`src/rtl/branch_outcome_tracker.sv`:
```
// In-order queue of branch predictions; compares each against its resolved outcome and trains the predictor.
// Optional statistics counters are built only when BRANCH_TRACKER_STATS_EN is defined.
//
// state | meaning
// IDLE  | queue empty (count == 0), nothing to resolve
// BUSY  | queue holds at least one unresolved prediction
module branch_outcome_tracker #(
  parameter int DEPTH = 8,
  parameter int PC_W  = 32
) (
  input  logic            clk,
  input  logic            reset,
  input  logic            pred_val,
  output logic            pred_rdy,
  input  logic [PC_W-1:0] pred_pc,
  input  logic            pred_taken,
  input  logic            resolve_val,
  output logic            resolve_rdy,
  input  logic            resolve_taken,
  input  logic            flush,
  output logic            update_en,
  output logic            update_val,
  output logic [PC_W-1:0] update_pc,
  output logic            mispredict,
  output logic [31:0]     num_branches,
  output logic [31:0]     num_mispredicts
);
  localparam int AW = $clog2(DEPTH);
  localparam logic [AW:0] FULL_CNT = (AW+1)'(DEPTH);

  typedef enum logic {IDLE, BUSY} state_t;

  state_t          state_q, state_d;
  logic [AW-1:0]   head_q, head_d, tail_q, tail_d;
  logic [AW:0]     count_q, count_d;
  logic            update_en_q, update_en_d;
  logic            update_val_q, update_val_d;
  logic [PC_W-1:0] update_pc_q, update_pc_d;
  logic            mispredict_q, mispredict_d;

  logic [PC_W-1:0] pc_mem    [DEPTH];
  logic            taken_mem [DEPTH];

  logic enq_fire, deq_fire, mismatch, squash;

  assign pred_rdy    = (count_q != FULL_CNT);
  assign resolve_rdy = (state_q == BUSY);
  assign enq_fire    = pred_val && pred_rdy;
  assign deq_fire    = resolve_val && resolve_rdy;
  assign mismatch    = deq_fire && (resolve_taken != taken_mem[head_q]);
  assign squash      = mismatch || flush;

  always_comb begin
    head_d  = head_q;
    tail_d  = tail_q;
    count_d = count_q;
    if (deq_fire) head_d = head_q + 1'b1;
    // A squash discards every younger entry, including one enqueued this cycle.
    if (squash) begin
      tail_d  = head_d;
      count_d = '0;
    end else begin
      if (enq_fire) tail_d = tail_q + 1'b1;
      count_d = count_q + (AW+1)'(enq_fire) - (AW+1)'(deq_fire);
    end
  end

  always_comb begin
    state_d = state_q;
    case (state_q)
      IDLE: if (enq_fire && !flush) state_d = BUSY;
      BUSY: if (squash || (deq_fire && !enq_fire && count_q == (AW+1)'(1))) state_d = IDLE;
      default: state_d = IDLE;
    endcase
  end

  always_comb begin
    update_en_d  = deq_fire;
    update_val_d = deq_fire ? resolve_taken : update_val_q;
    update_pc_d  = deq_fire ? pc_mem[head_q] : update_pc_q;
    mispredict_d = mismatch;
  end

  always_ff @(posedge clk or negedge reset) begin
    if (!reset) begin
      state_q      <= IDLE;
      head_q       <= '0;
      tail_q       <= '0;
      count_q      <= '0;
      update_en_q  <= 1'b0;
      update_val_q <= 1'b0;
      update_pc_q  <= '0;
      mispredict_q <= 1'b0;
    end else begin
      state_q      <= state_d;
      head_q       <= head_d;
      tail_q       <= tail_d;
      count_q      <= count_d;
      update_en_q  <= update_en_d;
      update_val_q <= update_val_d;
      update_pc_q  <= update_pc_d;
      mispredict_q <= mispredict_d;
    end
  end

  // Storage needs no reset; occupancy is tracked by count/pointers alone.
  always_ff @(posedge clk) begin
    if (enq_fire && !squash) begin
      pc_mem[tail_q]    <= pred_pc;
      taken_mem[tail_q] <= pred_taken;
    end
  end

  assign update_en  = update_en_q;
  assign update_val = update_val_q;
  assign update_pc  = update_pc_q;
  assign mispredict = mispredict_q;

`ifdef BRANCH_TRACKER_STATS_EN
  logic [31:0] num_branches_q, num_branches_d;
  logic [31:0] num_mispredicts_q, num_mispredicts_d;

  always_comb begin
    num_branches_d    = num_branches_q + 32'(deq_fire);
    num_mispredicts_d = num_mispredicts_q + 32'(mismatch);
  end

  always_ff @(posedge clk or negedge reset) begin
    if (!reset) begin
      num_branches_q    <= '0;
      num_mispredicts_q <= '0;
    end else begin
      num_branches_q    <= num_branches_d;
      num_mispredicts_q <= num_mispredicts_d;
    end
  end

  assign num_branches    = num_branches_q;
  assign num_mispredicts = num_mispredicts_q;
`else
  assign num_branches    = 32'd0;
  assign num_mispredicts = 32'd0;
`endif

endmodule
```
`config.mk`:
```
export PLATFORM = ihp-sg13g2
export DESIGN_NAME = branch_outcome_tracker
export DESIGN_NICKNAME = d
export VERILOG_FILES = /design/src/rtl/branch_outcome_tracker.sv
export SDC_FILE = /design/constraint.sdc
export NUM_CORES = 1
export LEC_CHECK = 0
export BUFFER_PORTS_ARGS = -buffer_cell sg13g2_buf_4
export CAP_MARGIN = 20
export CORE_MARGIN = 22
export CORE_UTILIZATION = 59
export DETAILED_ROUTE_END_ITERATION = 8
export GPL_ROUTABILITY_DRIVEN = 0
export HOLD_SLACK_MARGIN = 0.12
export PLACE_DENSITY = 0.82
export RECOVER_POWER = 25
export SYNTH_ARGS = -nofsm -noshare
export SYNTH_HDL_FRONTEND = slang
export SYNTH_SLANG_ARGS = --single-unit
export TNS_END_PERCENT = 100
```
`constraint.sdc`:
```
create_clock -name clk -period 1.6 [get_ports clk]
set_input_delay 0.4 -clock clk [delete_from_list [all_inputs] [get_ports clk]]
set_output_delay 0.4 -clock clk [all_outputs]
set_load 0.005 [all_outputs]
```
==> out/results.ini, run 1 <==
[finish]
area_growth_pct=19.5
fillers=1763
seq_area_sq_um=15200
fin_cells=1417
drive_gt1_frac=0.113
postLayoutCoreUtil=0.717
antenna_cells=0
multi_input_area_sq_um=9210
fin_nets=1456

[route]
vias_per_cell=5.72
antenna_left=0
wl_per_cell_microns=30.9
routed_wirelength_mm=43.7
drc=0
first_pass_iters=4
drt_iter0_drc=338
num_vias=8106

[status]
status=finished clean

[logic_synthesis]
synth_seq_cells=310
yosys_warnings=1
synth_ff_type=dfrbpq_1
yosysSeqAreaShare=0.576
synth_cells=1017
postSynthAreaPerCell_sq_um=25.9
synth_comb_area_leader=multiplexers
yosys.area_share.simple=0.0359
syn_area_sq_um=26400
synth_compound_area_frac=0.0270
muxShareOfSynthArea=0.281
synth-xor-area-share=0.00496
synth.distinct_cells=34

[timing]
worst_pin_slew_ns=0.432
period_share=0.971
slew_headroom=0.828
maxClockFrequency_mhz=644
finalClockSkew_ns=0.00628
hold_violations=0
slew_viol_final=0
finalHoldWorstSlack_ns=0.244
fin_crit_ns=1.55
setup_viol=0
fanout_violations=0
rsz0062_at_grt=true

[clocking]
clock-sinks=310
clk_pin_slew_ns=0.03
cts_tree=done
cts_htree_levels=3
clk_latency_ns=0.30
cts_buffers=48
cts_buffer_depth=3
clock-root-buffer=buf_8

[pwr]
leakage_nw=1030
irDropWorstVdd_uv=13700
finalPower_w=0.0304
cellPowerDensity_nw_per_um2=965

[worst_setup_path]
crit_arrival_ns=1.73
slowest_delay_ns=0.22
worst-path-buf-inv=3
cpMaxStageDelayCell=dfrbpq_2
endpoint_kind=register
crit_fanout=8
worstSetupPathType=reg -> reg
critPathTopFamily=multiplexers
cp-start-kind=register
required_ns=1.78
path_cells=mux2_1, mux4_1, mux2_2, inv_8, nor4_2, buf_8, buf_8, mux2_1

[placed_design]
dp_hpwl_mm=33.0
io_buffers=75
dp_cells=1362

[grt]
grt-ovfl-total=0
track_usage=0.0884
grt_pass1_wl_mm=67.2
grt_pass1_vias=8935
grt_start_max_net_pins=9
grt_antenna_before_repair=0

[floorplan]
dieArea_sq_um=65200
ioPinCount=140
die_w_microns=255
start_util=0.600
placementRows=55
chipHeight_microns=255
nWellTaps=0
core-area_sq_um=43900

[worst_hold_path]
worstHoldPathType=in -> reg

[job]
maxCapViolCount=0

sequential cells by signal, indices dropped and copies added (netlist names):
name,cells
mispredict,1
update_pc,32
pc_mem,256
count_q,4
resolve_rdy,1
update_en,1
head_q,3
update_val,1
taken_mem,8
tail_q,3
worst paths after layout:
| check | slack (ns) | to | from | cells past startpoint |
|---|---|---|---|---|
| worst max-delay path | 0.05 | pc_mem[3][20] | head_q[2] | 8 |
| worst min-delay path | 0.24 | resolve_rdy | flush | 2 |
| worst max register to register | 0.05 | pc_mem[3][20] | head_q[2] | 8 |
| worst min register to register | 0.28 | update_pc[9] | update_pc[9] | 2 |
| max in group asynchronous | 0.52 | update_pc[12] | reset | 3 |
| min in group asynchronous | 0.55 | update_pc[0] | reset | 1 |
final cells by class:
| type | instances | share of cell area |
|---|---|---|
| Inverter | 4 | 0.00110 |
| Clock buffer | 49 | 0.0644 |
| Timing Repair Buffer | 196 | 0.0838 |
| Sequential cell | 310 | 0.482 |
| Multi-Input combinational cell | 529 | 0.292 |
| Clock inverter | 1 | 0.000231 |
| Tie cell | 328 | 0.0756 |
worst register-to-register path, stage by stage, from the launching register on:
cell and delay [ns]:
dfrbpq_2 0.22, mux2_1 0.19, mux4_1 0.20, mux2_2 0.19, inv_8 0.04, nor4_2 0.17, buf_8 0.14, buf_8 0.11
mux2_1 0.17
synth_stat cells, types with 2 or more instances:
cell type | count | area, sq um
nor4_2 | 2 | 43.5
nand3_1 | 5 | 45.4
buf_1 | 125 | 907
nor2_1 | 7 | 50.8
nor3_2 | 2 | 32.7
a21o_1 | 4 | 50.8
nand2_1 | 39 | 283
inv_1 | 3 | 16.3
xor2_1 | 2 | 29.0
mux2_1 | 271 | 4920
o21ai_1 | 32 | 290
and2_1 | 2 | 18.1
xnor2_1 | 7 | 102
nor3_1 | 3 | 27.2
buf_4 | 8 | 116
nand2b_1 | 5 | 45.4
mux4_1 | 65 | 2480
dfrbpq_1 | 310 | 15200
buf_2 | 11 | 99.8
nor2b_1 | 35 | 318
buf_16 | 6 | 272
nor4_1 | 3 | 32.7
buf_8 | 22 | 519
a21oi_1 | 38 | 345
metrics by stage:
stage | setup slack (ns) | area (sq um) | TNS (ns)
floorplan | 0.0850 | 28700 | 0
global placement | -0.0503 | 29400 | -0.235
detailed placement | -0.0809 | 29400 | -1.32
CTS | 0.0184 | 31400 | 0
global route | -0.0209 | 31500 | -0.0807
finish | 0.0469 | 31500 | 0
power breakdown:
part           switching (W)  internal, W
combinational        0.00261      0.00483
clock                0.00217      0.00404
sequential           0.00132       0.0154
total                0.00610       0.0243
timing repair:
| action | 4_1_cts | 5_1_grt |
|---|---|---|
| endpoints found under the setup margin | 64 | 82 |
| pin swaps | 0 | 1 |
| setup buffers | 0 | 5 |
| hold buffers | 0 | 0 |
| resized for setup | 4 | 11 |
routing by layer:
layer	GRT usage	vias to the layer above	routed length, microns
Metal1	-	4333	-
Metal2	0.223	3697	23700
Metal3	0.140	76	19400
Metal4	0	0	663
Metal5	0	-	0
cell usage in the layout (no fill, tap or decap), types with 2 or more instances in the layout:
master           n
tiehi          264
nor2b_1         35
buf_1           59
a21oi_1         38
buf_16          43
nor3_2           2
nand3_1          5
tielo           64
mux2_1         271
inv_1            3
nor4_2           2
dfrbpq_1       309
dlygate4sd2_1   35
a21o_1           4
o21ai_1         32
buf_8           37
nand2b_1         5
nor4_1           3
xor2_1           2
nor3_1           3
buf_2           23
xnor2_1          7
buf_4           48
nand2_1         38
mux4_1          65
nor2_1           7
and2_1           2
cell families (layout without fill, tap and decap cells):
kind of cell | Yosys count | count (layout)
AO/OA/AOI/OAI | 76 | 76
XOR/XNOR | 9 | 9
buffers and inverters | 176 | 250
flip-flops | 310 | 310
multiplexers | 337 | 337
other | 2 | 328
AND/OR/NAND/NOR | 107 | 107
No activity file was read; power rests on OpenSTA's default activity.
==> run 2, diff against run 1 <==
- CORE_ASPECT_RATIO: not set -> 0.7
==> out/results.ini, run 2 (synthesis gave the netlist of run 1 again) <==
[placed_design]
io_buffers=75  ; unchanged
dp_hpwl_mm=32.3  ; -2.2%
dpl_worst_slack_ns=-0.0586  ; +0.0223 ns

[route]
first_pass_iters=4  ; unchanged
routed_wirelength_mm=43.9  ; +0.33%
vias_per_cell=5.74  ; +0.33%
num_vias=8150  ; +0.54%
antenna_left=0  ; unchanged
wl_per_cell_microns=30.9  ; +0.11%
drc=0  ; unchanged
drt_iter0_drc=314  ; -7.1%

[pwr]
cellPowerDensity_nw_per_um2=961  ; -0.38%
irDropWorstVdd_uv=11700  ; -15%
leakage_nw=1020  ; -0.61%

[finish]
regMostFlops=pc_mem
postLayoutCoreUtil=0.722  ; +0.00458
drive_gt1_frac=0.109  ; -0.00376
largest_reg_flops=256  ; unchanged
layout_common_cells=dfrbpq_1, mux2_1, tiehi
area_growth_pct=20.2
antenna_cells=0  ; unchanged
fin_nets=1459  ; +0.21%
final_common_cell=dfrbpq_1

[floorplan]
placementRows=46  ; -16%
chipHeight_microns=221  ; -14%
die_w_microns=297  ; +16%
nWellTaps=0  ; unchanged
core-area_sq_um=43900  ; about the same
dieArea_sq_um=65500  ; +0.46%
ioPinCount=140  ; unchanged
start_util=0.600  ; about the same

[worst_setup_path]
required_ns=1.78  ; about the same
r2r-end=pc_mem[6][9]
cp-start-kind=register
r2r-start=head_q[2]
crit_fanout=8  ; unchanged
path_cells=mux2_1, mux4_1, mux2_2, inv_8, nor3_2, buf_2, buf_8, mux2_1
slowest_delay_ns=0.23  ; about the same
reg2reg_slack_ns=0.02  ; -0.03 ns
crit_arrival_ns=1.76  ; +0.03 ns
worstSetupPathType=reg -> reg
reg2reg_depth=8  ; unchanged
crit_top_cell=mux2_1
cpMaxStageDelayCell=dfrbpq_2
endpoint_kind=register

[grt]
grt_start_max_net_pins=9  ; unchanged
track_usage=0.0863  ; -0.00218
grt_antenna_before_repair=0  ; unchanged
grt_pass1_vias=8987  ; +0.58%
grt-ovfl-total=0  ; unchanged
grt_pass1_wl_mm=66.2  ; -1.5%

[timing]
finalClockSkew_ns=0.0106  ; +0.00431 ns
fanout_violations=0  ; unchanged
period_share=0.988  ; +0.0172
worst_pin_slew_ns=0.324  ; -0.108 ns
fin_crit_ns=1.58  ; +0.0275 ns
maxClockFrequency_mhz=633  ; -1.7%
rsz0062_at_grt=true
hold_violations=0  ; unchanged
setup_viol=0  ; unchanged
slew_headroom=0.871  ; +0.0432
setup_slack_ns=0.0194  ; -0.0275 ns
slew_viol_final=0  ; unchanged

[clocking]
clk_pin_slew_ns=0.03  ; about the same
clock-sinks=310  ; unchanged
clock-root-buffer=buf_8
clk_latency_ns=0.31  ; about the same
cts_htree_levels=3  ; unchanged
ctsHoldBuffers=0  ; unchanged
cts_tree=done
cts_buffer_depth=3  ; unchanged
cts_buffers=48  ; unchanged

[job]
maxCapViolCount=0  ; unchanged

[worst_hold_path]
worstHoldPathType=in -> reg
holdCritStartpoint=flush
hold_depth=2  ; unchanged
hold_end=resolve_rdy

[status]
status=finished clean

==> run 2: cell count changes in the layout (fill, tap and decap cells not counted), sizes merged <==
cell         change
buf              +7
dlygate4sd2      -4
==> run 2: how the worst max path moves through the flow <==
stage | start | end | slack, ns | cells after the start
5_1_grt | head_q[2] | pc_mem[6][10] | -0.04 | 8
3_3_place_gp | resolve_val | pc_mem[2][13] | -0.04 | 10
4_1_cts | head_q[2] | pc_mem[3][6] | 0.002 | 8
6_report | head_q[2] | pc_mem[6][9] | 0.02 | 8
2_1_floorplan | resolve_val | pc_mem[5][10] | 0.09 | 11
3_5_place_dp | resolve_val | pc_mem[2][13] | -0.06 | 10
==> run 2: layout make-up <==
cell class	count	area, sq um
sequential	310	15200
fill	1744	12200
multi-input combinational	529	9210
timing repair buffer	199	2830
tie	328	2380
clock buffer	49	2030
inverter	4	34.5
clock inverter	1	7.26
==> run 2: timing repair <==
action,in CTS,in global routing
setup buffers,2,6
endpoints found under the setup margin,120,153
endpoints found under the hold margin,0,0
gates resized for setup,1,18
pin swaps,0,3
==> run 2: per-stage QoR <==
| step | instances | hold slack (ns) | power (W) | TNS, ns | cell area [sq um] |
|---|---|---|---|---|---|
| floorplan | 1343 | 0.270 | 0.0222 | 0 | 28700 |
| CTS | 1414 | 0.216 | 0.0306 | 0 | 31500 |
| global route | 1420 | 0.207 | 0.0316 | -0.684 | 31700 |
| detailed placement | 1362 | 0.278 | 0.0243 | -3.32 | 29400 |
| finish | 1420 | 0.247 | 0.0305 | 0 | 31700 |
| global placement | 1362 | 0.274 | 0.0241 | -0.916 | 29400 |
==> run 2: critical path, delay by kind of cell, from the launching register on <==
family / cells / cell delay [ns]
buffers and inverters: 3 / 0.30
flip-flops: 1 / 0.23
AND/OR/NAND/NOR: 1 / 0.18
multiplexers: 4 / 0.75
==> run 2: report_power, final <==
part | internal (W) | switching (W) | total (W)
Combinational | 0.00486 | 0.00267 | 0.00754
Sequential | 0.0154 | 0.00130 | 0.0167
Clock | 0.00404 | 0.00216 | 0.00620
==> run 2: layer usage <==
metal | vias to the layer above | wire length (microns) | track usage
Metal5 | - | 0 | 0
Metal4 | 0 | 351 | 0
Metal3 | 74 | 20400 | 0.147
Metal2 | 3727 | 23100 | 0.205
Metal1 | 4349 | - | -
==> run 3, diff against run 2 <==
- CORE_UTILIZATION: 59 -> 60
- CTS_BUF_LIST: not set -> sg13g2_buf_8
- PLACE_DENSITY: 0.82 -> 0.83
==> out/results.ini, run 3 (synthesis gave the netlist of run 1 again) <==
[status]
status=finished clean

[worst_setup_path]
path_cells=mux2_1, mux4_1, mux2_2, inv_8, nor4_2, buf_2, buf_16, buf_2, mux2_1
crit_arrival_ns=1.76  ; about the same
crit_fanout=7  ; -1
endpoint_kind=register
worstSetupPathType=reg -> reg
cpMaxStageDelayCell=dfrbpq_2
required_ns=1.77  ; about the same
critPathTopFamily=multiplexers
cp-start-kind=register
slowest_delay_ns=0.23  ; about the same
worst-path-buf-inv=4  ; +1

[clocking]
cts_tree=done
clk_pin_slew_ns=0.03  ; about the same
clk_latency_ns=0.29  ; -0.02 ns
clock-sinks=310  ; unchanged
clock-root-buffer=buf_8
cts_htree_levels=3  ; unchanged
cts_buffer_depth=3  ; unchanged
cts_buffers=48  ; unchanged

[finish]
regMostFlops=pc_mem
largest_reg_flops=256  ; unchanged
antenna_cells=0  ; unchanged
final_common_cell=dfrbpq_1
layout_common_cells=dfrbpq_1, mux2_1, tiehi
fin_nets=1483  ; +1.6%
fillers=1663  ; -4.6%
drive_gt1_frac=0.137  ; +0.0279
area_growth_pct=19.1

[grt]
grt_pass1_vias=9105  ; +1.3%
grt_pass1_wl_mm=67.2  ; +1.5%
grt_start_max_net_pins=9  ; unchanged
grt_antenna_before_repair=0  ; unchanged
grt-ovfl-total=0  ; unchanged
track_usage=0.0897  ; +0.00346

[route]
dr_wl_metal3_mm=20.4  ; about the same
antenna_left=0  ; unchanged
vias_per_cell=5.66  ; -1.4%
wl_metal4_microns=260  ; -26%
first_pass_iters=4  ; unchanged
num_vias=8178  ; +0.34%
routed_wirelength_mm=44.5  ; +1.5%
drt-metal2-wl_mm=23.9  ; +3.2%
drt_iter0_drc=295  ; -6.1%
wl_per_cell_microns=30.8  ; -0.29%
drc=0  ; unchanged

[timing]
setup_viol=0  ; unchanged
rsz0062_at_grt=true
period_share=0.998  ; +0.00963
setup_tns_ns=0  ; unchanged
fanout_violations=0  ; unchanged
hold_violations=0  ; unchanged
worst_pin_slew_ns=0.471  ; +0.147 ns
fin_crit_ns=1.60  ; +0.0154 ns
maxClockFrequency_mhz=627  ; -0.97%
slew_headroom=0.812  ; -0.0587
slew_viol_final=0  ; unchanged
finalClockSkew_ns=0.00621  ; -0.00438 ns

[floorplan]
placementRows=46  ; unchanged
chipHeight_microns=219  ; -0.67%
die_w_microns=294  ; -0.71%
nWellTaps=0  ; unchanged
dieArea_sq_um=64600  ; -1.4%
start_util=0.606  ; +0.00576
core-area_sq_um=43500  ; -0.95%
ioPinCount=140  ; unchanged

[pwr]
finalPower_w=0.0286  ; -6.1%
cellPowerDensity_nw_per_um2=912  ; -5.1%
irDropWorstVdd_uv=8670  ; -26%
leakage_nw=1020  ; about the same

[job]
maxCapViolCount=0  ; unchanged

[worst_hold_path]
worstHoldPathType=in -> reg

[placed_design]
dp_hpwl_mm=33.3  ; +3.2%
io_buffers=75  ; unchanged

[run 3: changes by cell type in the layout (fill, tap and decap cells not counted)]
cell	change
buf_4	+27
inv_1	+2
buf_1	+3
inv_2	-1
buf_2	+8
nand2_2	-1
buf_16	-31
dlygate4sd2_1	-23
nand2_1	+1
nand2b_2	+1
nand2b_1	-1
buf_8	+40
[run 3: final timing paths]
path | startpoint | end | slack [ns] | depth (start not counted)
hold reg to reg | update_pc[21] | update_pc[21] | 0.28 | 2
hold / removal | flush | resolve_rdy | 0.26 | 2
min in group asynchronous | reset | update_pc[17] | 0.61 | 1
max in group asynchronous | reset | head_q[2] | 0.61 | 3
setup / recovery | head_q[2] | pc_mem[3][6] | 0.004 | 9
setup reg to reg | head_q[2] | pc_mem[3][6] | 0.004 | 9
[run 3: layout make-up]
class	instances	area (sq um)	share of cell area
Clock buffer	49	1160	0.0368
Clock inverter	2	10.9	0.000347
Inverter	4	34.5	0.00110
Multi-Input combinational cell	529	9210	0.294
Sequential cell	310	15200	0.484
Tie cell	328	2380	0.0759
Timing Repair Buffer	223	3390	0.108
[run 3: what timing repair did]
item | in CTS | in global routing
resized for setup | 6 | 50
setup buffers | 3 | 20
setup endpoints to repair | 185 | 213
hold buffers | 0 | 0
pin swaps | 0 | 4
[run 3: power breakdown]
part           internal [W]  total, W  switching, W
clock network       0.00226   0.00412       0.00185
logic               0.00505   0.00777       0.00272
registers            0.0154    0.0167       0.00133
total                0.0227    0.0286       0.00590
[run 3: per-layer routing]
layer,vias to the layer above,global-route usage,part of all wire
Metal5,-,0,0
Metal4,0,0,0.0058
Metal3,62,0.154,0.46
Metal2,3725,0.211,0.54
Metal1,4391,-,-
[run 3: through the flow]
| stage | hold slack (ns) | cell area, sq um | util | cells | setup slack (ns) |
|---|---|---|---|---|---|
| 5_1_grt | 0.211 | 31400 | 0.721 | 1445 | -0.0725 |
| 6_report | 0.262 | 31400 | 0.721 | 1445 | 0.00396 |
| 4_1_cts | 0.235 | 30700 | 0.705 | 1425 | -0.0135 |
| 3_3_place_gp | 0.275 | 29500 | 0.678 | 1371 | -0.0535 |
| 3_5_place_dp | 0.279 | 29500 | 0.678 | 1371 | -0.107 |
| 2_1_floorplan | 0.270 | 28700 | - | 1343 | 0.0850 |
